The PDK used here is ASAP7 with modified .lib files: the timing, capacitance and power values were changed, while the .lef, .gds and wire RC files are unchanged. All results below are for the modified .lib, and differ from what the original PDK gives.

===== config.mk =====
export PLATFORM = asap7
export DESIGN_NAME = led_seq_ctrl
export DESIGN_NICKNAME = d
export VERILOG_FILES = /design/src/rtl/led_seq_ctrl.sv
export SDC_FILE = /design/constraint.sdc
export NUM_CORES = 1
export LEC_CHECK = 0
export BUFFER_PORTS_ARGS = -buffer_cell BUFx4_ASAP7_75t_R
export CAP_MARGIN = 40
export CELL_PAD_IN_SITES_DETAIL_PLACEMENT = 1
export CELL_PAD_IN_SITES_GLOBAL_PLACEMENT = 1
export CORE_MARGIN = 2
export CORE_UTILIZATION = 49
export CORNER = TC
export CTS_CLUSTER_SIZE = 20
export DETAILED_ROUTE_END_ITERATION = 10
export GPL_ROUTABILITY_DRIVEN = 1
export PLACE_DENSITY_LB_ADDON = 0.2
export SLEW_MARGIN = 20
export SYNTH_ARGS = -nofsm -noshare
export SYNTH_HDL_FRONTEND = slang
export SYNTH_SLANG_ARGS = --single-unit
export TC_NLDM_LIB_FILES = /design/modified/asap7sc7p5t_AO_RVT_TT_nldm_211120.lib /design/modified/asap7sc7p5t_INVBUF_RVT_TT_nldm_220122.lib /design/modified/asap7sc7p5t_OA_RVT_TT_nldm_211120.lib /design/modified/asap7sc7p5t_SIMPLE_RVT_TT_nldm_211120.lib /design/modified/asap7sc7p5t_SEQ_RVT_TT_nldm_220123.lib

===== constraint.sdc =====
# times in ps, capacitances in fF
create_clock -name clk -period 560 [get_ports clk]
set_input_delay 84 -clock clk [delete_from_list [all_inputs] [get_ports clk]]
set_output_delay 84 -clock clk [all_outputs]
set_load 1 [all_outputs]

===== src/rtl/led_seq_ctrl.sv =====
// -----------------------------------------------------------------------------
// led_seq_ctrl
//   Pattern sequencer for a 4-LED bank. It divides clk into a programmable
//   step period and walks the LEDs through one of five patterns:
//   walk-left, walk-right, ping-pong, blink and count.
//
//   Configuration uses a valid/ready port. A transfer happens when
//   cfg_valid && cfg_ready at a posedge. The level input `run` starts and
//   pauses the sequence. All outputs are registered.
//
//   Optional feature (compile macro LED_PWM_EN):
//     Adds the input pwm_duty[3:0] and a free-running 4-bit PWM counter.
//     The registered LED drive is then gated by (pwm_cnt < pwm_duty).
//
// Parameters:
//   CLK_DIV   step period in clk cycles after reset
//   DEF_MODE  pattern mode after reset
//
// Ports:
//   clk         system clock
//   rstn        asynchronous active-low reset
//   run         1 = sequence advances, 0 = pause
//   cfg_valid   config request
//   cfg_ready   config accept (low only during the LOAD cycle)
//   cfg_mode    pattern mode 0..4; values 5..7 are latched as 0
//   cfg_period  step period in cycles; 0 is latched as 1
//   pwm_duty    (LED_PWM_EN only) LED brightness duty, 0..15
//   led_data    registered LED drive, bit0 = LED0
//   step        one-cycle pulse aligned with each pattern advance
//   mode        currently latched mode
// -----------------------------------------------------------------------------
module led_seq_ctrl #(
  parameter logic [31:0] CLK_DIV  = 32'd50_000_000,
  parameter logic [2:0]  DEF_MODE = 3'd0
) (
  input  logic        clk,
  input  logic        rstn,
  input  logic        run,
  input  logic        cfg_valid,
  output logic        cfg_ready,
  input  logic [2:0]  cfg_mode,
  input  logic [31:0] cfg_period,
`ifdef LED_PWM_EN
  input  logic [3:0]  pwm_duty,
`endif
  output logic [3:0]  led_data,
  output logic        step,
  output logic [2:0]  mode
);

  typedef enum logic [1:0] {IDLE, LOAD, RUN, HOLD} state_t;
  typedef enum logic {DIR_UP, DIR_DOWN} dir_t;

  state_t      state_q, state_d;
  dir_t        dir_q, dir_d;
  logic [31:0] period_q, period_d;
  logic [31:0] timer_q, timer_d;
  logic [3:0]  pat_q, pat_d;
  logic [2:0]  mode_d;
  logic        step_d;
  logic        xfer;

  // Pattern that a mode starts from after LOAD.
  function automatic logic [3:0] start_pat(input logic [2:0] m);
    case (m)
      3'd1:    return 4'b1000;
      3'd3:    return 4'b1111;
      3'd4:    return 4'b0000;
      default: return 4'b0001;
    endcase
  endfunction

  assign xfer = cfg_valid && cfg_ready;

  always_comb begin
    // NOTE: every always_comb output gets a default first, so no path can
    // leave a signal unassigned and infer a latch.
    state_d  = state_q;
    dir_d    = dir_q;
    period_d = period_q;
    timer_d  = timer_q;
    pat_d    = pat_q;
    mode_d   = mode;
    step_d   = 1'b0;

    // A cfg transfer is accepted in IDLE, RUN and HOLD. It always takes
    // priority over an advance in the same cycle.
    if (xfer && state_q != LOAD) begin
      state_d  = LOAD;
      mode_d   = (cfg_mode > 3'd4) ? 3'd0 : cfg_mode;
      period_d = (cfg_period == 32'd0) ? 32'd1 : cfg_period;
    end

    case (state_q)
      IDLE: begin
        pat_d   = 4'b0000;
        timer_d = 32'd0;
        if (!xfer && run) state_d = LOAD;
      end
      LOAD: begin
        pat_d   = start_pat(mode);
        timer_d = 32'd0;
        dir_d   = DIR_UP;
        state_d = run ? RUN : HOLD;
      end
      RUN: begin
        if (!xfer) begin
          if (!run) begin
            state_d = HOLD;
          end else if (timer_q == period_q - 32'd1) begin
            timer_d = 32'd0;
            step_d  = 1'b1;
            case (mode)
              3'd0: pat_d = {pat_q[2:0], pat_q[3]};
              3'd1: pat_d = {pat_q[0], pat_q[3:1]};
              3'd2: begin
                // Ping-pong turns around at the ends without repeating them.
                if (dir_q == DIR_UP) begin
                  if (pat_q == 4'b1000) begin
                    pat_d = 4'b0100;
                    dir_d = DIR_DOWN;
                  end else begin
                    pat_d = pat_q << 1;
                  end
                end else begin
                  if (pat_q == 4'b0001) begin
                    pat_d = 4'b0010;
                    dir_d = DIR_UP;
                  end else begin
                    pat_d = pat_q >> 1;
                  end
                end
              end
              3'd3:    pat_d = ~pat_q;
              3'd4:    pat_d = pat_q + 4'd1;
              default: pat_d = pat_q;
            endcase
          end else begin
            timer_d = timer_q + 32'd1;
          end
        end
      end
      HOLD: begin
        // The timer stays frozen, so counting resumes where it stopped.
        if (!xfer && run) state_d = RUN;
      end
      default: state_d = IDLE;
    endcase
  end

`ifdef LED_PWM_EN
  logic [3:0] pwm_cnt_q;
  logic [3:0] led_d;
  assign led_d = pat_d & {4{pwm_cnt_q < pwm_duty}};

  always_ff @(posedge clk or negedge rstn) begin
    if (!rstn) pwm_cnt_q <= 4'd0;
    else       pwm_cnt_q <= pwm_cnt_q + 4'd1;
  end
`else
  logic [3:0] led_d;
  assign led_d = pat_d;
`endif

  // NOTE: sequential state uses non-blocking assignments only. Every
  // register then samples pre-edge values, whatever the statement order.
  always_ff @(posedge clk or negedge rstn) begin
    if (!rstn) begin
      state_q   <= IDLE;
      dir_q     <= DIR_UP;
      period_q  <= CLK_DIV;
      timer_q   <= 32'd0;
      pat_q     <= 4'b0000;
      mode      <= DEF_MODE;
      led_data  <= 4'b0000;
      step      <= 1'b0;
      cfg_ready <= 1'b1;
    end else begin
      state_q   <= state_d;
      dir_q     <= dir_d;
      period_q  <= period_d;
      timer_q   <= timer_d;
      pat_q     <= pat_d;
      mode      <= mode_d;
      led_data  <= led_d;
      step      <= step_d;
      // cfg_ready is registered, so it reflects the state being entered.
      cfg_ready <= (state_d != LOAD);
    end
  end

endmodule

===== asap7_excerpts/config.mk =====
# From asap7/config.mk (excerpt)
# The design's config.mk overrides what is set with ?=.
export DONT_USE_CELLS          = *x1p*_ASAP7* *xp*_ASAP7*
export DONT_USE_CELLS          += SDF* ICG*
export PLACE_DENSITY ?= 0.60
export MIN_ROUTING_LAYER       ?= M2
export MIN_CLK_ROUTING_LAYER   ?= M4
export MAX_ROUTING_LAYER       ?= M7

===== asap7_excerpts/tech.lef =====
# From asap7/lef/asap7_tech_1x_201209.lef (excerpt)
LAYER M1
  TYPE ROUTING ;
  DIRECTION VERTICAL ;
  PITCH 0.036 ;
  WIDTH 0.018 ;
END M1
LAYER M2
  TYPE ROUTING ;
  DIRECTION HORIZONTAL ;
  WIDTH 0.018 ;
  PITCH 0.045 0.036 ;
END M2
LAYER M3
  TYPE ROUTING ;
  DIRECTION VERTICAL ;
  PITCH 0.036 ;
  WIDTH 0.018 ;
END M3
LAYER M4
  TYPE ROUTING ;
  DIRECTION HORIZONTAL ;
  PITCH 0.048 ;
  WIDTH 0.024 ;
END M4
LAYER M5
  TYPE ROUTING ;
  DIRECTION VERTICAL ;
  PITCH 0.048 ;
  WIDTH 0.024 ;
END M5
LAYER M6
  TYPE ROUTING ;
  DIRECTION HORIZONTAL ;
  PITCH 0.064 ;
  WIDTH 0.032 ;
END M6
LAYER M7
  TYPE ROUTING ;
  DIRECTION VERTICAL ;
  PITCH 0.064 ;
  WIDTH 0.032 ;
  TYPE ROUTING ;
  DIRECTION VERTICAL ;
END M7
# From asap7/lef/asap7sc7p5t_28_R_1x_220121a.lef (excerpt)
SITE asap7sc7p5t
  CLASS CORE ;
  SIZE 0.054 BY 0.270 ;
END asap7sc7p5t

===== asap7_excerpts/setRC.tcl =====
# From asap7/setRC.tcl (excerpt)
# Resistance in kohm and capacitance in fF, per um of wire. Final timing uses extracted values instead.
set_layer_rc -layer M2 -resistance 4.62311E-02 -capacitance 1.84542E-01
set_layer_rc -layer M3 -resistance 3.63251E-02 -capacitance 1.53955E-01
set_layer_rc -layer M4 -resistance 2.03083E-02 -capacitance 1.89434E-01
set_layer_rc -layer M5 -resistance 1.93005E-02 -capacitance 1.71593E-01
set_layer_rc -layer M6 -resistance 1.18619E-02 -capacitance 1.76146E-01
set_layer_rc -layer M7 -resistance 1.25311E-02 -capacitance 1.47030E-01
set_wire_rc -signal -resistance 3.23151E-02 -capacitance 1.73323E-01
set_wire_rc -clock -resistance 5.13971E-02 -capacitance 1.44549E-01

===== asap7_excerpts/modified/cells.lib =====
/* Modified .lib (not the original ASAP7 values) */
/* Excerpt of the modified library that the flow read. It holds, for a selection of cell families,
   the type with the most instances after synthesis of run 1. It also covers part of the worst setup
   path after synthesis of run 1. Some of that path's arcs have their delay table, with only the
   index points near the path's slews and loads. Where several tables fit an arc's edges, the
   slowest sets its delay; tables that set no delay on this path are left out. The other tables are
   samples, cut to their first index points. Units and nominal conditions, the same in each file,
   are given once. Other cells, attributes and tables are omitted. */
/* /design/modified/asap7sc7p5t_AO_RVT_TT_nldm_211120.lib (modified) */
library (asap7sc7p5t_AO_RVT_TT_nldm_211120) {
  delay_model : table_lookup;
  capacitive_load_unit (1,ff);
  leakage_power_unit : "1pW";
  time_unit : "1ps";
  voltage_unit : "1V";
  input_threshold_pct_fall : 50;
  input_threshold_pct_rise : 50;
  nom_voltage : 0.7;
  output_threshold_pct_fall : 50;
  output_threshold_pct_rise : 50;
  slew_lower_threshold_pct_fall : 10;
  slew_lower_threshold_pct_rise : 10;
  slew_upper_threshold_pct_fall : 90;
  slew_upper_threshold_pct_rise : 90;
  lu_table_template (delay_template_7x7_x1) {
    variable_1 : input_net_transition;
    variable_2 : total_output_net_capacitance;
  }
  power_lut_template (power_template_7x7_x1) {
    variable_1 : input_transition_time;
    variable_2 : total_output_net_capacitance;
  }
  cell (AO21x1_ASAP7_75t_R) {
    area : 0.08748;
    leakage_power () {
      value : 47.3199;
    }
    pin (Y) {
      direction : output;
      function : "(A1 * A2) + (B)";
      max_capacitance : 46.08;
      timing () {
        related_pin : "A2";
        timing_sense : positive_unate;
        timing_type : combinational;
        cell_fall (delay_template_7x7_x1) {
          index_1 ("20, 40, 80");
          index_2 ("0.72, 1.44, 2.88");
          values ( \
            "38.0419, 42.9512, 51.4557", \
            "46.09, 51.21, 60.0106", \
            "57.2694, 62.5617, 71.4804" \
          );
        }
      }
      internal_power () {
        related_pin : "B";
        when : "(!A1 * !A2)";
        rise_power (power_template_7x7_x1) {
          index_1 ("5, 10, 20");
          index_2 ("0.72, 1.44");
          values ( \
            "0.0626646, 0.0651781", \
            "0.0600854, 0.0624569", \
            "0.0575583, 0.059557" \
          );
        }
      }
    }
    pin (A1) {
      direction : input;
      capacitance : 0.511543;
    }
    pin (A2) {
      direction : input;
      capacitance : 0.524418;
    }
    pin (B) {
      direction : input;
      capacitance : 0.525078;
    }
  }
}
/* /design/modified/asap7sc7p5t_INVBUF_RVT_TT_nldm_220122.lib (modified) */
library (asap7sc7p5t_INVBUF_RVT_TT_nldm_211120) {
  lu_table_template (delay_template_7x7_x1) {
    variable_1 : input_net_transition;
    variable_2 : total_output_net_capacitance;
  }
  cell (BUFx2_ASAP7_75t_R) {
    area : 0.0729;
    leakage_power () {
      value : 114.598;
    }
    pin (Y) {
      direction : output;
      function : "A";
      max_capacitance : 92.16;
      timing () {
        related_pin : "A";
        timing_sense : positive_unate;
        timing_type : combinational;
        cell_rise (delay_template_7x7_x1) {
          index_1 ("5, 10, 20, 40");
          index_2 ("5.76, 11.52, 23.04");
          values ( \
            "25.2144, 36.212, 57.9243", \
            "26.9619, 37.894, 59.5823", \
            "29.9583, 40.8879, 62.6211", \
            "35.2668, 46.2431, 67.9204" \
          );
        }
      }
    }
    pin (A) {
      direction : input;
      capacitance : 0.400709;
    }
  }
  cell (INVx1_ASAP7_75t_R) {
    area : 0.04374;
    leakage_power () {
      value : 21.9983;
    }
    pin (Y) {
      direction : output;
      function : "!A";
      max_capacitance : 46.08;
      timing () {
        related_pin : "A";
        timing_sense : negative_unate;
        timing_type : combinational;
        cell_rise (delay_template_7x7_x1) {
          index_1 ("5, 10, 20");
          index_2 ("0.72, 1.44");
          values ( \
            "10.7752, 15.3524", \
            "13.571, 18.1208", \
            "18.0854, 23.819" \
          );
        }
      }
    }
    pin (A) {
      direction : input;
      capacitance : 0.613729;
    }
  }
}
/* /design/modified/asap7sc7p5t_OA_RVT_TT_nldm_211120.lib (modified) */
library (asap7sc7p5t_OA_RVT_TT_nldm_211120) {
  lu_table_template (delay_template_7x7_x1) {
    variable_1 : input_net_transition;
    variable_2 : total_output_net_capacitance;
  }
  cell (OA211x2_ASAP7_75t_R) {
    area : 0.11664;
    pin (Y) {
      direction : output;
      function : "(A1 * B * C) + (A2 * B * C)";
      max_capacitance : 92.16;
      timing () {
        related_pin : "C";
        timing_sense : positive_unate;
        timing_type : combinational;
        when : "(A1 * A2 * B)";
        cell_fall (delay_template_7x7_x1) {
          index_1 ("5, 10");
          index_2 ("1.44, 2.88");
          values ( \
            "40.7064, 45.1668", \
            "42.5127, 46.999" \
          );
        }
      }
    }
    pin (A1) {
      direction : input;
      capacitance : 0.341664;
    }
    pin (A2) {
      direction : input;
      capacitance : 0.361836;
    }
    pin (B) {
      direction : input;
      capacitance : 0.275668;
    }
    pin (C) {
      direction : input;
      capacitance : 0.283118;
    }
  }
  cell (OA21x2_ASAP7_75t_R) {
    area : 0.10206;
    leakage_power () {
      value : 131.588;
    }
    pin (Y) {
      direction : output;
      function : "(A1 * B) + (A2 * B)";
      max_capacitance : 92.16;
    }
    pin (A1) {
      direction : input;
      capacitance : 0.388279;
    }
    pin (A2) {
      direction : input;
      capacitance : 0.409424;
    }
    pin (B) {
      direction : input;
      capacitance : 0.400858;
    }
  }
}
/* /design/modified/asap7sc7p5t_SIMPLE_RVT_TT_nldm_211120.lib (modified) */
library (asap7sc7p5t_SIMPLE_RVT_TT_nldm_211120) {
  lu_table_template (delay_template_7x7_x1) {
    variable_1 : input_net_transition;
    variable_2 : total_output_net_capacitance;
  }
  power_lut_template (power_template_7x7_x1) {
    variable_1 : input_transition_time;
    variable_2 : total_output_net_capacitance;
  }
  cell (AND3x1_ASAP7_75t_R) {
    area : 0.08748;
    leakage_power () {
      value : 73.5548;
    }
    pin (Y) {
      direction : output;
      function : "(A * B * C)";
      max_capacitance : 46.08;
    }
    pin (A) {
      direction : input;
      capacitance : 0.566165;
    }
    pin (B) {
      direction : input;
      capacitance : 0.530894;
    }
    pin (C) {
      direction : input;
      capacitance : 0.530198;
    }
  }
  cell (AND4x2_ASAP7_75t_R) {
    area : 0.11664;
    pin (Y) {
      direction : output;
      function : "(A * B * C * D)";
      max_capacitance : 92.16;
      timing () {
        related_pin : "B";
        timing_sense : positive_unate;
        timing_type : combinational;
        cell_rise (delay_template_7x7_x1) {
          index_1 ("40, 80");
          index_2 ("2.88, 5.76");
          values ( \
            "53.1846, 61.7821", \
            "61.815, 70.6797" \
          );
        }
      }
    }
    pin (A) {
      direction : input;
      capacitance : 0.570338;
    }
    pin (B) {
      direction : input;
      capacitance : 0.529109;
    }
    pin (C) {
      direction : input;
      capacitance : 0.526736;
    }
    pin (D) {
      direction : input;
      capacitance : 0.543183;
    }
  }
  cell (NAND2x1_ASAP7_75t_R) {
    area : 0.08748;
    leakage_power () {
      value : 48.3548;
    }
    pin (Y) {
      direction : output;
      function : "(!A) + (!B)";
      max_capacitance : 46.08;
      timing () {
        related_pin : "A";
        timing_sense : negative_unate;
        timing_type : combinational;
        cell_rise (delay_template_7x7_x1) {
          index_1 ("5, 10");
          index_2 ("0.72, 1.44, 2.88");
          values ( \
            "13.9053, 17.8773, 25.6246", \
            "16.2039, 20.3064, 28.0277" \
          );
        }
      }
    }
    pin (A) {
      direction : input;
      capacitance : 0.871361;
    }
    pin (B) {
      direction : input;
      capacitance : 0.871491;
    }
  }
  cell (NOR2x1_ASAP7_75t_R) {
    area : 0.08748;
    leakage_power () {
      value : 45.9552;
    }
    pin (Y) {
      direction : output;
      function : "(!A * !B)";
      max_capacitance : 46.08;
      timing () {
        related_pin : "A";
        timing_sense : negative_unate;
        timing_type : combinational;
        cell_rise (delay_template_7x7_x1) {
          index_1 ("5, 10, 20");
          index_2 ("0.72, 1.44");
          values ( \
            "13.3894, 17.437", \
            "15.5586, 19.6382", \
            "19.0027, 23.5422" \
          );
        }
      }
    }
    pin (A) {
      direction : input;
      capacitance : 0.801088;
    }
    pin (B) {
      direction : input;
      capacitance : 0.813744;
    }
  }
  cell (OR4x1_ASAP7_75t_R) {
    area : 0.10206;
    leakage_power () {
      value : 47.0783;
    }
    pin (Y) {
      direction : output;
      function : "(A) + (B) + (C) + (D)";
      max_capacitance : 46.08;
      timing () {
        related_pin : "A";
        timing_sense : positive_unate;
        timing_type : combinational;
        cell_fall (delay_template_7x7_x1) {
          index_1 ("10, 20");
          index_2 ("1.44, 2.88");
          values ( \
            "35.8818, 42.3602", \
            "38.1742, 44.6269" \
          );
        }
      }
    }
    pin (A) {
      direction : input;
      capacitance : 0.465016;
    }
    pin (B) {
      direction : input;
      capacitance : 0.430447;
    }
    pin (C) {
      direction : input;
      capacitance : 0.427266;
    }
    pin (D) {
      direction : input;
      capacitance : 0.442441;
    }
  }
  cell (TIEHIx1_ASAP7_75t_R) {
    area : 0.04374;
    leakage_power () {
      value : 0.745308;
    }
    pin (H) {
      direction : output;
      function : "1";
    }
  }
  cell (XNOR2x2_ASAP7_75t_R) {
    area : 0.16038;
    leakage_power () {
      value : 108.807;
    }
    pin (Y) {
      direction : output;
      function : "(A * B) + (!A * !B)";
      max_capacitance : 92.16;
      timing () {
        related_pin : "A";
        timing_sense : negative_unate;
        timing_type : combinational;
        when : "!B";
        cell_fall (delay_template_7x7_x1) {
          index_1 ("10, 20, 40");
          index_2 ("1.44, 2.88");
          values ( \
            "55.9843, 61.7213", \
            "60.8919, 66.6047", \
            "68.2565, 73.9769" \
          );
        }
      }
      internal_power () {
        related_pin : "B";
        when : "!A";
        rise_power (power_template_7x7_x1) {
          index_1 ("5, 10, 20");
          index_2 ("1.44, 2.88, 5.76");
          values ( \
            "0.445619, 0.452751, 0.45976", \
            "0.442016, 0.448853, 0.455605", \
            "0.436711, 0.443548, 0.450684" \
          );
        }
      }
    }
    pin (A) {
      direction : input;
      capacitance : 0.953202;
    }
    pin (B) {
      direction : input;
      capacitance : 0.921541;
    }
  }
}
/* /design/modified/asap7sc7p5t_SEQ_RVT_TT_nldm_220123.lib (modified) */
library (asap7sc7p5t_SEQ_RVT_TT_nldm_220123) {
  lu_table_template (delay_template_7x7) {
    variable_1 : input_net_transition;
    variable_2 : total_output_net_capacitance;
  }
  power_lut_template (passive_power_template_7x1) {
    variable_1 : input_transition_time;
  }
  cell (DFFASRHQNx1_ASAP7_75t_R) {
    area : 0.37908;
    leakage_power () {
      value : 118.308;
    }
    pin (QN) {
      direction : output;
      function : "IQN";
      max_capacitance : 46.08;
      timing () {
        related_pin : "CLK";
        timing_sense : non_unate;
        timing_type : rising_edge;
        cell_rise (delay_template_7x7) {
          index_1 ("5, 10, 20");
          index_2 ("2.88, 5.76, 11.52");
          values ( \
            "82.552, 100.468, 131.301", \
            "84.7476, 102.665, 133.499", \
            "89.0193, 106.93, 137.79" \
          );
        }
      }
    }
    pin (CLK) {
      direction : input;
      capacitance : 0.310142;
      internal_power () {
        when : "(!D * !RESETN * !SETN * !QN)";
        rise_power (passive_power_template_7x1) {
          index_1 ("5, 10, 20");
          values ( \
            "0.144188, 0.142618, 0.139983" \
          );
        }
      }
    }
    pin (D) {
      direction : input;
      capacitance : 0.376325;
    }
    pin (RESETN) {
      direction : input;
      capacitance : 0.495659;
    }
    pin (SETN) {
      direction : input;
      capacitance : 0.723232;
    }
    ff (IQN,IQNN) {
      clear : "!SETN";
      clocked_on : "CLK";
      next_state : "!D";
      preset : "!RESETN";
    }
  }
}

Results with the modified .lib:
# Word-level counts from Yosys, hierarchy flattened
# Cells that the tools add are included.
[word_totals] register_bits=76 input_bits=39 out_inout_bits=9 wordCells=78
[classes] addsub=3 n_lt_le_gt_ge=1 n_eq_ne=17 n_mux=34 bitwise=1 reduce_logical=14
[op_table] cell="two-way mux 32 bit" n=4
[op_table] cell="one-hot mux 32 bit (2 select lines)" n=1
[op_table] cell="adder 32 x 1 -> 32 bit (second input constant)" n=1
[op_table] cell="== test 32 bit" n=1
[op_table] cell="zero test 32 bit" n=1
[op_table] cell="subtractor 32 x 1 -> 32 bit (second input constant)" n=1
[op_table] cell="one-hot mux 4 bit (3 select lines)" n=2
[op_table] cell="two-way mux 4 bit" n=5
[op_table] cell="one-hot mux 4 bit (5 select lines)" n=1
[op_table] cell="two-way mux 1 bit" n=12
[op_table] cell="two-way mux 2 bit" n=5
[op_table] cell="AND reduction 5 bit" n=2
[op_table] cell="one-hot mux 2 bit (4 select lines)" n=1
[op_table] cell="== test 3 x 2 -> 1 bit (second input constant)" n=2
[op_table] cell="two-way mux 3 bit" n=2
[op_table] cell="!= test 2 x 1 -> 1 bit (second input constant)" n=3
[op_table] cell="!= test 2 bit (second input constant)" n=3
[op_table] cell="!= test 6 x 1 -> 1 bit (second input constant)" n=1
[op_table] cell="adder 4 x 1 -> 4 bit (second input constant)" n=1
[op_table] cell="== test 2 bit (second input constant)" n=2
[op_table] cell="== test 4 x 1 -> 1 bit (second input constant)" n=1
[op_table] cell="== test 4 bit (second input constant)" n=1
[op_table] cell="inverter 4 bit" n=1
[op_table] cell="nonzero test 2 bit" n=2
[op_table] cell="other kinds (12)" n=14

# Longest topological paths before layout
# Gate-level depths: netlist of run 1.
[depth] ltp_word=8 mapped_depth=13 depth_no_buf=8

# Least setup slack after synthesis of run 1
# OpenSTA, ideal clock, no wires.
[synth_path] path_kind="flip-flop to flip-flop" start="register period_q[9]" end="register timer_q[17]" arrival_ps=516.0 setup_slack_ps=34.4 path_stages_with_launch=12 path_buffers=3 period_less_slack_ps=525.6 cell_sequence="DFFASRHQNx1 AND4x2 AND4x1 BUFx2 XNOR2x2 OR4x1 OR5x1 OR4x1 AO21x1 BUFx6f OA211x2 BUFx3"
[synth_via] elab_chain_cells=6
[synth_rtl] element="from (decl)" line_no="56" rtl="logic [31:0] period_q, period_d;"
[synth_rtl] element="from (signal assigned)" line_no="181" rtl="period_q <= period_d;"
[synth_rtl] element="subtractor 32 x 1 -> 32 bit" line_no="110" rtl="end else if (timer_q == period_q - 32'd1) begin"
[synth_rtl] element="== test 32 bit" line_no="110"
[synth_rtl] element="two-way mux 32 bit" line_no="110"
[synth_rtl] element="two-way mux 32 bit" line_no="108" rtl="if (!run) begin"
[synth_rtl] element="two-way mux 32 bit" line_no="107" rtl="if (!xfer) begin"
[synth_rtl] element="one-hot mux 32 bit (2 select lines)" line_no="94" rtl="case (state_q)"
[synth_rtl] element="to (signal assigned)" line_no="182" rtl="timer_q <= timer_d;"
[synth_rtl] element="to (decl)" line_no="57" rtl="logic [31:0] timer_q, timer_d;"
# No other way between the ends. The select of a mux whose other input is x is not followed.
# A chain may end at the register's enable or synchronous reset.

# Final worst setup path of run 1
[layout_path] start="register timer_q[7]" end="register timer_q[24]"
[layout_via] elab_chain_cells=5 elab_cells_between_ends=6 classes_between="add/sub (1); eq/ne (1); mux (4)"
[layout_rtl] element="adder 32 x 1 -> 32 bit or == test 32 bit (tied branches)" line_no="139, 110"
[layout_rtl] element="two-way mux 32 bit *" line_no="110"
[layout_rtl] element="two-way mux 32 bit *" line_no="108"
[layout_rtl] element="two-way mux 32 bit *" line_no="107"
[layout_rtl] element="one-hot mux 32 bit (2 select lines) *" line_no="94"
# Mark *: on every way between the ends. The rest lies on a longest branch, timed or not. The select of a mux whose other input is x is not followed.

# The excerpt's cells in the synthesized netlist of run 1
[synth_cell_usage] lib_cell="DFFASRHQNx1" n=76 total_area_um2=28.810
[synth_cell_usage] lib_cell="AO21x1" n=62 total_area_um2=5.424
[synth_cell_usage] lib_cell="AND3x1" n=47 total_area_um2=4.112
[synth_cell_usage] lib_cell="INVx1" n=44 total_area_um2=1.925
[synth_cell_usage] lib_cell="BUFx2" n=39 total_area_um2=2.843
[synth_cell_usage] lib_cell="NOR2x1" n=38 total_area_um2=3.324
[synth_cell_usage] lib_cell="XNOR2x2" n=37 total_area_um2=5.934
[synth_cell_usage] lib_cell="NAND2x1" n=31 total_area_um2=2.712
[synth_cell_usage] lib_cell="OR4x1" n=28 total_area_um2=2.858
[synth_cell_usage] lib_cell="OA21x2" n=18 total_area_um2=1.837
[synth_cell_usage] lib_cell="OA211x2" n=13 total_area_um2=1.516
[synth_cell_usage] lib_cell="AND4x2" n=3 total_area_um2=0.350
[synth_cell_usage] lib_cell="TIEHIx1" n=1 total_area_um2=0.044
[synth_cell_usage] lib_cell="other types (25)" n=200 total_area_um2=23.124
[synth_cell_usage] lib_cell="all cells" n=637 total_area_um2=84.812

# Cell delays on the worst setup path before layout of run 1
# OpenSTA, ideal clock, no wires.
[synth_launch] path_kind="flip-flop to flip-flop" launch_clock_arrival_ps=0.0
[synth_arcs] lib_cell="DFFASRHQNx1" pins="CLK -> QN" edge_in_out="rise -> rise" in_slew_ps=0.0 fanout=5 load_cap_fF=3.31 arc_delay_ps=83.0
[synth_arcs] lib_cell="AND4x2" pins="B -> Y" edge_in_out="rise -> rise" in_slew_ps=54.5 fanout=8 load_cap_fF=5.27 arc_delay_ps=63.5
[synth_arcs] lib_cell="AND4x1" pins="D -> Y" edge_in_out="rise -> rise" in_slew_ps=38.7 fanout=1 load_cap_fF=0.40 arc_delay_ps=36.9
[synth_arcs] lib_cell="BUFx2" pins="A -> Y" edge_in_out="rise -> rise" in_slew_ps=14.0 fanout=10 load_cap_fF=7.62 arc_delay_ps=31.7
[synth_arcs] lib_cell="XNOR2x2" pins="A -> Y" edge_in_out="rise -> fall" in_slew_ps=35.1 fanout=2 load_cap_fF=0.86 arc_delay_ps=64.1
[synth_arcs] lib_cell="OR4x1" pins="B -> Y" edge_in_out="fall -> fall" in_slew_ps=16.1 fanout=1 load_cap_fF=0.39 arc_delay_ps=34.1
[synth_arcs] lib_cell="OR5x1" pins="E -> Y" edge_in_out="fall -> fall" in_slew_ps=11.5 fanout=1 load_cap_fF=0.46 arc_delay_ps=44.3
[synth_arcs] lib_cell="OR4x1" pins="A -> Y" edge_in_out="fall -> fall" in_slew_ps=13.9 fanout=5 load_cap_fF=2.20 arc_delay_ps=40.2
[synth_arcs] lib_cell="AO21x1" pins="A2 -> Y" edge_in_out="fall -> fall" in_slew_ps=23.8 fanout=1 load_cap_fF=0.90 arc_delay_ps=40.8
[synth_arcs] lib_cell="BUFx6f" pins="A -> Y" edge_in_out="fall -> fall" in_slew_ps=18.4 fanout=10 load_cap_fF=4.61 arc_delay_ps=20.9
[synth_arcs] lib_cell="OA211x2" pins="C -> Y" edge_in_out="fall -> fall" in_slew_ps=9.5 fanout=1 load_cap_fF=0.47 arc_delay_ps=39.3
[synth_arcs] lib_cell="BUFx3" pins="A -> Y" edge_in_out="fall -> fall" in_slew_ps=13.5 fanout=1 load_cap_fF=0.37 arc_delay_ps=17.1
[synth_path_end] arrival_ps=516.0 required_ps=550.5 setup_slack_ps=34.4

Results with the modified .lib:
==> results of run 1 <==
## flip-flops by register name (all words and copies together) (netlist names)
name / count
cfg_ready: 1
pat_q: 4
period_q: 32
mode: 3
step: 1
dir_q: 1
state_q: 2
timer_q: 32
## layout by cell type, fill, tap and decap left out, drive strengths merged, types with 3 or more instances in the layout
master	n
AND4	25
OAI21	13
AND3	47
OR5	16
OA211	13
TIEHI	76
XOR2	16
AND2	29
DFFASRHQN	76
XNOR2	37
AO221	9
OR3	27
AO21	62
INV	47
NOR3	7
AND5	10
NOR2	38
OR4	28
NAND2	31
AOI211	3
OR2	11
BUF	98
OA21	18
AOI21	7
## final cells by class
| class | count | area (µm²) |
|---|---|---|
| Clock buffer | 12 | 1.40 |
| Multi-Input combinational cell | 459 | 49.5 |
| Sequential cell | 76 | 28.8 |
| Timing Repair Buffer | 86 | 8.27 |
| Inverter | 44 | 1.92 |
| Clock inverter | 3 | 0.190 |
| Fill cell | 1206 | 73.2 |
| Tie cell | 76 | 3.32 |
| Tap cell | 96 | 2.80 |
## metal layers
metal  up-vias  GRT usage  wire length (µm)  part of all wire
M5           0     0.0178                32             0.016
M4          37     0.0238               215              0.11
M7           -          0                 0                 0
M6           0          0                 0                 0
M1        2415          -                 -                 -
M2        3646      0.199               824              0.41
M3         384      0.161               960              0.47
## worst min path at each step
stage | startpoint | to | slack (ps) | cells past startpoint
detailed placement | timer_q[25]$_DFFE_PN0P_ | timer_q[25]$_DFFE_PN0P_ | 97 | 2
finish | rstn | pat_q[0]$_DFFE_PN0P_ | 35 | 1
floorplan | rstn | cfg_ready$_DFF_PN1_ | 50 | 0
global route | rstn | pat_q[0]$_DFFE_PN0P_ | 32 | 1
CTS | rstn | timer_q[31]$_DFFE_PN0P_ | 38 | 1
global placement | period_q[0]$_DFFE_PN0P_ | period_q[0]$_DFFE_PN0P_ | 93 | 2
## power groups by stage
stage	sequential (mW)	combinational, mW	clock [mW]
6_report	0.165	0.453	0.0713
5_1_grt	0.169	0.477	0.0774
4_1_cts	0.164	0.451	0.0731
3_5_place_dp	0.166	0.449	0
3_3_place_gp	0.163	0.440	0
2_1_floorplan	0.139	0.390	0
## critical path, cell delays in order (launching register included)
cell and delay, ps:
DFFASRHQNx1_ASAP7_75t_R 104, XOR2x2_ASAP7_75t_R 81, AND5x1_ASAP7_75t_R 51, AOI21x1_ASAP7_75t_R 25, AO21x1_ASAP7_75t_R 49, OR5x1_ASAP7_75t_R 45
OR4x1_ASAP7_75t_R 40, AO21x1_ASAP7_75t_R 69, BUFx3_ASAP7_75t_R 43, AND2x2_ASAP7_75t_R 28
## cells by family after synthesis
family	share of synthesized area
buffers and inverters	0.0765
xor gates and xnor gates	0.100
AOI/OAI and AO/OA	0.173
other	0.000516
and+or+nand+nor	0.310
DFF	0.340
## cells in the mapped netlist (8+ instances only)
cell type	number
BUFx2_ASAP7_75t_R	39
OR3x1_ASAP7_75t_R	27
DFFASRHQNx1_ASAP7_75t_R	76
AND4x1_ASAP7_75t_R	22
OA211x2_ASAP7_75t_R	13
OR2x2_ASAP7_75t_R	11
OA21x2_ASAP7_75t_R	18
OR4x1_ASAP7_75t_R	28
OR5x1_ASAP7_75t_R	16
AO221x1_ASAP7_75t_R	9
AND2x2_ASAP7_75t_R	29
XOR2x2_ASAP7_75t_R	16
AND3x1_ASAP7_75t_R	47
BUFx3_ASAP7_75t_R	15
NAND2x1_ASAP7_75t_R	31
OAI21x1_ASAP7_75t_R	13
AND5x1_ASAP7_75t_R	8
AO21x1_ASAP7_75t_R	62
XNOR2x2_ASAP7_75t_R	37
INVx1_ASAP7_75t_R	44
NOR2x1_ASAP7_75t_R	38
## per-stage QoR
step	instance area, µm²	setup WS [ps]	hold WS, ps
floorplan	88.1	34.4	50.1
global placement	94.6	32.7	93.2
detailed placement	94.6	22.8	97.5
CTS	96.2	18.9	38.4
global route	96.2	0.296	32.4
finish	96.2	15.7	35.4
==> qor.txt, run 1 <==
=================================================================================================
Outcome                                                                                 completed
Cell area after synthesis                                                                84.8 µm²
Switching pwr                                                                            0.348 mW
Register clock-pin slew on the reported worst setup and hold paths                          19 ps
Unrepaired setup endpoints after global routing                                             false
Effective utilization at floorplan                                                          0.501
Setup TNS                                                                                    0 ps
Primary flip-flop cell chosen by synthesis mapping                                   DFFASRHQNx1_ASAP7_75t_R
IO Port Bufs                                                                                   47
Arrival @ worst endpoint                                                                   595 ps
Area of the core region                                                                   169 µm²
Hold-fix buffers at CTS                                                                         0
CP Capture Type                                                                              flop
Total number of nets in the final design                                                      791
Detailed router's first-iteration violation count                                             198
Worst setup path end                                                                 timer_q[24]$_DFFE_PN0P_
Detail Placement HPWL                                                                     1660 µm
Layout overhead on the synthesized area                                                     13.4%
Time the worst path needs with I/O delays and setup                                        544 ps
R2R Setup Slk                                                                               16 ps
Remaining antenna violation count after routing                                                 0
Max Clock Skew                                                                            3.53 ps
End-of-flow core utilization                                                                0.568
Setup Buffers After CTS                                                                         0
Drt drc                                                                                         0
Number of synthesized register bits                                                            76
Required time of the critical path                                                         610 ps
Clock tree root buffer cell                                                          BUFx4_ASAP7_75t_R
Sink Count                                                                                     76
Overall die height                                                                        17.2 µm
Final WL                                                                                  2030 µm
Leading cell types by total area after synthesis                                     DFFASRHQNx1_ASAP7_75t_R, XNOR2x2_ASAP7_75t_R, AO21x1_ASAP7_75t_R
Clock network fraction of total power                                                       0.103
Max-slew violation total from the final report                                                  0
Hold Vio Cnt, Final                                                                             0
Largest net degree at the start of global routing                                              77
Pre-antenna DRT Iters                                                                           4
Critical Path Start Type                                                                     flop
Count of antenna diodes in the layout                                                           0
Leftover overflow at the end of global routing                                                  0
Clock Tree Buf Depth                                                                            2
Final worst-path cycle share                                                                0.972
Setup violation total in the final timing report                                                0
Cts repair resizes                                                                              0
Num CTS Buffers                                                                                 9
Io pins                                                                                        48
Sequential element share of the synthesized area                                            0.340
WS Path Type                                                                         flop to flop
Worst-path maximum fanout                                                                      11
Overall power consumption                                                                0.689 mW
H-tree depth                                                                                    3
Number of distinct library cell variants in the gate-level netlist after synthesis             38
Cell taking the most area after synthesis                                            DFFASRHQNx1_ASAP7_75t_R
Clock insertion delay at the later pin of the skew report                                   57 ps
Max-slew headroom                                                                           0.540
Terminus of the critical flop-to-flop path                                           timer_q[24]$_DFFE_PN0P_
Fraction of layout instances using a drive strength above 1                                 0.312
Average routed wire per standard cell                                                     2.39 µm
Fraction of post-synthesis cell area in the top cell type by area                           0.340
R2r worst-path depth                                                                            9
Internal Dissipation                                                                     0.341 mW
Sequential share of power                                                                   0.239
Syn avg cell area                                                                       0.133 µm²
Static Leak                                                                               40.3 nW
Number of instances in the placed design                                                      837
Worst Max-Slew Pin Slew                                                                    147 ps
Worst Hold Class                                                                     input pin to async pin
Non-filler instance count after layout                                                        852
Switching fraction of total power                                                           0.505
Avg Vias per Cell                                                                            7.61
CTS tree                                                                                    built
Syn. warnings                                                                                   1
Vias in the first global route                                                               6067
Part of the total power dissipated in combinational logic                                   0.657
Highest attainable clock frequency                                                       1840 MHz
Total power per unit cell area                                                        7170 nW/µm²
Final RePlAce weighted congestion                                                           0.619
Async set-reset flop share out of synthesis                                                  1.00
Die X-Extent                                                                              17.2 µm
Std cell rows                                                                                  48
Launch point of the worst path                                                       timer_q[7]$_DFFE_PN0P_
DIE AREA                                                                                  294 µm²
Gate count after technology mapping                                                           637
Startpoint of the lowest-slack register-to-register path                             timer_q[7]$_DFFE_PN0P_
Global-route usage over all layers                                                         0.0827
Number of vias in the routed layout                                                          6482
First-pass GRT wire length                                                                3200 µm
Max-capacitance violation count                                                                 0
Peak supply drop                                                                          1.59 mV
=================================================================================================
Note: power is estimated with default switching activity, not from simulation.
==> inputs of run 2 (changes only) <==
- CORE_UTILIZATION: 49 -> 45
- clock period: 560 -> 440 ps (I/O delays scaled with it)
Results with the modified .lib:
==> qor.txt, run 2 (synthesized netlist as in run 1, its figures left out) <==
=================================================================================
Static Leak                                                               57.6 nW
Worst-path maximum fanout                                                      13
Hold Vio Cnt, Final                                                             0
Violated checks                                                      negative setup slack
End-of-flow core utilization                                                0.586
Num CTS Buffers                                                                 9
Clock Tree Buf Depth                                                            2
Drt drc                                                                         0
Arrival @ worst endpoint                                                   538 ps
Switching fraction of total power                                           0.482
Detail Placement HPWL                                                     1830 µm
Area of the core region                                                   184 µm²
Number of instances in the placed design                                      947
Remaining antenna violation count after routing                                 0
DP Area                                                                   104 µm²
Number of vias in the routed layout                                          7054
Non-filler instance count after layout                                        977
Clock insertion delay at the later pin of the skew report                   57 ps
Final worst-path cycle share                                                 1.11
Register clock-pin slew on the reported worst setup and hold paths          20 ps
Largest net degree at the start of global routing                              77
Switching pwr                                                            0.477 mW
Die X-Extent                                                              17.7 µm
Peak supply drop                                                          2.29 mV
Vias in the first global route                                               6713
Highest attainable clock frequency                                       2050 MHz
Max Clock Skew                                                            4.25 ps
WS Path Type                                                         flop to flop
Avg Vias per Cell                                                            7.22
Final WL                                                                  2260 µm
Critical Path Start Type                                                     flop
Final Instance Area                                                       108 µm²
Unrepaired setup endpoints after global routing                              true
Time the worst path needs with I/O delays and setup                        489 ps
Sink Count                                                                     76
Io pins                                                                        48
Setup TNS                                                                -1633 ps
IO Port Bufs                                                                   47
Largest registers                                                    period_q (32), timer_q (32), pat_q (4)
Worst Max-Slew Pin Slew                                                    154 ps
Final RePlAce weighted congestion                                           0.622
Total number of nets in the final design                                      912
Leftover overflow at the end of global routing                                  0
Outcome                                                              complete, but fails checks
CTS tree                                                                    built
Effective utilization at floorplan                                          0.460
Average routed wire per standard cell                                     2.31 µm
H-tree depth                                                                    3
Fraction of layout instances using a drive strength above 1                 0.416
Part of the total power dissipated in combinational logic                   0.726
Max-slew violation total from the final report                                  0
Worst Hold Class                                                     input pin to async pin
Clock tree root buffer cell                                          BUFx4_ASAP7_75t_R
Commonest non-fill, non-tap cell in the layout                       BUFx3_ASAP7_75t_R
Global-route usage over all layers                                         0.0865
Setup violation total in the final timing report                               38
Std cell rows                                                                  50
Total power per unit cell area                                        9150 nW/µm²
Layout overhead on the synthesized area                                     27.4%
First-pass GRT wire length                                                3560 µm
Worst path setup slack after routing                                     -48.6 ps
Detailed router's first-iteration violation count                             216
Overall die height                                                        17.7 µm
Overall power consumption                                                0.989 mW
Max-capacitance violation count                                                 0
CP Capture Type                                                              flop
Sequential share of power                                                   0.178
Pre-antenna DRT Iters                                                           4
Max-slew headroom                                                           0.518
Internal Dissipation                                                     0.512 mW
Clock network fraction of total power                                       0.096
DIE AREA                                                                  314 µm²
Required time of the critical path                                         489 ps
Top library cells by usage in the layout, fill and taps aside        BUFx3_ASAP7_75t_R, DFFASRHQNx1_ASAP7_75t_R, TIEHIx1_ASAP7_75t_R, AO21x1_ASAP7_75t_R, BUFx4_ASAP7_75t_R
Count of antenna diodes in the layout                                           0
=================================================================================
-- run 2: changes by cell type in the layout (fill, tap and decap cells not counted), sizes merged --
cell | before | now
BUF | 98 | 219
-- run 2: area by class of cell --
class / count / area [µm²]
tie: 76 / 3.32
multi-input combinational: 459 / 50.2
sequential: 76 / 28.8
timing repair buffer: 207 / 19.2
tap: 100 / 2.92
inverter: 44 / 1.92
clock buffer: 12 / 1.53
clock inverter: 3 / 0.175
fill: 1395 / 76.4
-- run 2: final timing paths --
kind | from | endpoint | slack [ps] | cells past startpoint
worst max-delay path | period_q[10]$_DFFE_PN0P_ | timer_q[28]$_DFFE_PN0P_ | -49 | 10
worst min-delay path | rstn | timer_q[26]$_DFFE_PN0P_ | 18 | 1
worst max register to register | period_q[10]$_DFFE_PN0P_ | timer_q[28]$_DFFE_PN0P_ | -49 | 10
worst min register to register | mode[2]$_DFFE_PN0P_ | mode[2]$_DFFE_PN0P_ | 91 | 2
max in group asynchronous | rstn | period_q[17]$_DFFE_PN1P_ | 325 | 1
min in group clk | cfg_mode[1] | mode[2]$_DFFE_PN0P_ | 31 | 3
-- run 2: power by group through the flow --
| stage | combinational, mW | sequential (mW) | clock, mW |
|---|---|---|---|
| 2_1_floorplan | 0.497 | 0.177 | 0 |
| 3_3_place_gp | 0.668 | 0.177 | 0 |
| 3_5_place_dp | 0.684 | 0.180 | 0 |
| 5_1_grt | 0.753 | 0.179 | 0.103 |
| 4_1_cts | 0.705 | 0.175 | 0.0967 |
| 6_report | 0.718 | 0.176 | 0.0954 |
-- run 2: stage by stage --
| step | hold slack (ps) | setup slack, ps |
|---|---|---|
| final | 18.5 | -48.6 |
| after global placement | 86.9 | -47.9 |
| after CTS | 21.4 | -43.7 |
| after floorplan | 32.1 | -65.7 |
| after detailed placement | 86.6 | -57.7 |
| after global routing | 18.2 | -59.3 |
-- run 2: worst max-delay path: stages, from the launching register on --
cell                     delay [ps]
DFFASRHQNx1_ASAP7_75t_R          78
AND4x2_ASAP7_75t_R               59
BUFx3_ASAP7_75t_R                25
AND5x2_ASAP7_75t_R               45
NOR3x1_ASAP7_75t_R               23
AO221x1_ASAP7_75t_R              54
OR5x1_ASAP7_75t_R                46
OR4x1_ASAP7_75t_R                42
BUFx4f_ASAP7_75t_R               26
OA211x2_ASAP7_75t_R              43
AO21x1_ASAP7_75t_R               36
-- run 2: per-layer routing --
| metal | share of wire | wire (µm) | GRT usage |
|---|---|---|---|
| M7 | 0 | 0 | 0 |
| M6 | 0 | 0 | 0 |
| M5 | 0.014 | 32 | 0.0154 |
| M4 | 0.11 | 239 | 0.0252 |
| M3 | 0.49 | 1100 | 0.171 |
| M2 | 0.39 | 890 | 0.208 |
-- run 2: timing repair --
item,CTS,global route
setup buffers,10,4
gates resized for setup,11,2
hold buffers,0,0
pin swaps,7,1
gates cloned,1,0
endpoints found under the setup margin,38,38
==> inputs of run 3 (changes only) <==
- CORE_UTILIZATION: 45 -> 50
- PLACE_DENSITY_LB_ADDON: 0.2 -> 0.08
- clock period: 440 -> 570 ps (I/O delays scaled with it)
Results with the modified .lib:
==> qor.txt, run 3 (synthesized netlist as in run 1, its figures left out) <==
=================================================================================
Outcome                                                                 completed
Largest registers                                                    period_q (32), timer_q (32), pat_q (4)
Vias in the first global route                                               5878
Setup TNS                                                                    0 ps
Detailed router's first-iteration violation count                             183
Crit path cell chain                                                 AND4x2, AND5x1, XNOR2x2, AO211x2, OR5x1, OR4x1, AO21x1, BUFx3, OA211x2
Worst-path maximum fanout                                                      28
IO Port Bufs                                                                   47
Final worst-path cycle share                                                0.956
Delay-heaviest family, CP                                            simple AND/OR/NAND/NOR gates
Detail Placement HPWL                                                     1630 µm
Clock Tree Buf Depth                                                            2
Layout overhead on the synthesized area                                     12.3%
Largest net degree at the start of global routing                              77
Non-filler instance count after layout                                        843
Total power per unit cell area                                        6970 nW/µm²
Time the worst path needs with I/O delays and setup                        545 ps
Worst path setup slack after routing                                      24.9 ps
Critical Path Start Type                                                     flop
WS Path Type                                                         flop to flop
Effective utilization at floorplan                                          0.516
M2 Routed Length                                                           813 µm
Hold-fix buffers at CTS                                                         0
Area of the core region                                                   164 µm²
Setup Buffers After CTS                                                         0
Leftover overflow at the end of global routing                                  0
Max-capacitance violation count                                                 0
Highest attainable clock frequency                                       1830 MHz
Max-slew headroom                                                           0.509
Peak supply drop                                                          1.49 mV
M4 WL post-DR                                                              224 µm
Hold Vio Cnt, Final                                                             0
Overall die height                                                        17.0 µm
Number of vias in the routed layout                                          6467
Max-slew violation total from the final report                                  0
Fill cell count                                                              1214
CP Capture Type                                                              flop
H-tree depth                                                                    3
Fraction of layout instances using a drive strength above 1                 0.303
WL M3                                                                      919 µm
Top library cells by usage in the layout, fill and taps aside        DFFASRHQNx1_ASAP7_75t_R, TIEHIx1_ASAP7_75t_R, AO21x1_ASAP7_75t_R, BUFx4_ASAP7_75t_R, AND3x1_ASAP7_75t_R
Average routed wire per standard cell                                     2.37 µm
Max Clock Skew                                                            4.80 ps
Total number of nets in the final design                                      783
Global-route usage over all layers                                         0.0841
Worst Max-Slew Pin Slew                                                    157 ps
Largest incremental delay on the critical path                              95 ps
Final WL                                                                  2000 µm
Register clock-pin slew on the reported worst setup and hold paths          21 ps
Unrepaired setup endpoints after global routing                             false
Avg Vias per Cell                                                            7.67
Count of antenna diodes in the layout                                           0
Hold_ws                                                                   30.8 ps
Clock insertion delay at the later pin of the skew report                   58 ps
Die X-Extent                                                              17.0 µm
Clock tree root buffer cell                                          BUFx4_ASAP7_75t_R
Worst Hold Class                                                     input pin to async pin
CTS tree                                                                    built
Number of instances in the placed design                                      827
Io pins                                                                        48
Std cell rows                                                                  47
Setup violation total in the final timing report                                0
Static Leak                                                               39.1 nW
Arrival @ worst endpoint                                                   595 ps
Num CTS Buffers                                                                 9
Drt drc                                                                         0
Pre-antenna DRT Iters                                                           4
Setup Slack @ Placement                                                   31.6 ps
Cts repair resizes                                                              0
Final RePlAce weighted congestion                                           0.598
Remaining antenna violation count after routing                                 0
DIE AREA                                                                  290 µm²
Slowest CP cell                                                      DFFASRHQNx1_ASAP7_75t_R
Buffers & Inverters on Critical Path                                            1
Required time of the critical path                                         619 ps
First-pass GRT wire length                                                3120 µm
Sink Count                                                                     76
=================================================================================
-- run 3: cell types whose count changed in the layout (fill, tap and decap cells not counted), moves of 2 or more --
cell / change
BUFx6f_ASAP7_75t_R: -6
AND5x2_ASAP7_75t_R: -3
BUFx3_ASAP7_75t_R: -122
AND5x1_ASAP7_75t_R: +3
AND4x2_ASAP7_75t_R: -3
AND4x1_ASAP7_75t_R: +3
BUFx10_ASAP7_75t_R: -2
AND3x1_ASAP7_75t_R: +2
-- run 3: final cells by class --
class / count / area, µm² / area share
tie: 76 / 3.32 / 0.0349
sequential: 76 / 28.8 / 0.302
multi-input combinational: 459 / 49.5 / 0.519
clock inverter: 6 / 0.379 / 0.00398
tap: 94 / 2.74 / 0.0288
clock buffer: 10 / 1.12 / 0.0118
inverter: 44 / 1.92 / 0.0202
timing repair buffer: 78 / 7.51 / 0.0788
-- run 3: worst reg2reg max path: stages, from the launching register on --
cell and delay [ps]:
DFFASRHQNx1_ASAP7_75t_R 95, AND4x2_ASAP7_75t_R 69, AND5x1_ASAP7_75t_R 55, XNOR2x2_ASAP7_75t_R 63, AO211x2_ASAP7_75t_R 41, OR5x1_ASAP7_75t_R 45
OR4x1_ASAP7_75t_R 39, AO21x1_ASAP7_75t_R 36, BUFx3_ASAP7_75t_R 36, OA211x2_ASAP7_75t_R 59
-- run 3: report_power, final --
part           total [mW]  switching, mW  internal [mW]  leakage, nW
logic               0.436          0.241          0.195         32.8
clock network      0.0687         0.0439         0.0247         1.31
registers           0.160         0.0551          0.105         4.96
total               0.664          0.340          0.324         39.1
-- run 3: final timing paths --
kind	cells after the start	end	from	slack, ps
min in group clk	3	mode[2]$_DFFE_PN0P_	cfg_mode[1]	49
worst min register to register	2	mode[2]$_DFFE_PN0P_	mode[2]$_DFFE_PN0P_	90
worst max-delay path	9	timer_q[17]$_DFFE_PN0P_	period_q[9]$_DFFE_PN0P_	25
max in group asynchronous	1	period_q[7]$_DFFE_PN1P_	rstn	434
worst max register to register	9	timer_q[17]$_DFFE_PN0P_	period_q[9]$_DFFE_PN0P_	25
worst min-delay path	1	timer_q[26]$_DFFE_PN0P_	rstn	31
-- run 3: metal layers --
layer / track usage / vias to the layer above / share of wire
M7: 0 / - / 0
M6: 0 / 0 / 0
M5: 0.0187 / 0 / 0.021
M4: 0.0275 / 33 / 0.11
M3: 0.155 / 381 / 0.46
M2: 0.209 / 3653 / 0.41
M1: - / 2400 / -
-- run 3: per-stage QoR --
stage               area [µm²]  utilization  total power, mW
finish                    95.3        0.579            0.664
global route              95.3        0.579            0.697
CTS                       95.3        0.579            0.663
detailed placement        93.8        0.570            0.593
global placement          93.8        0.570            0.586
floorplan                 88.1            -            0.519
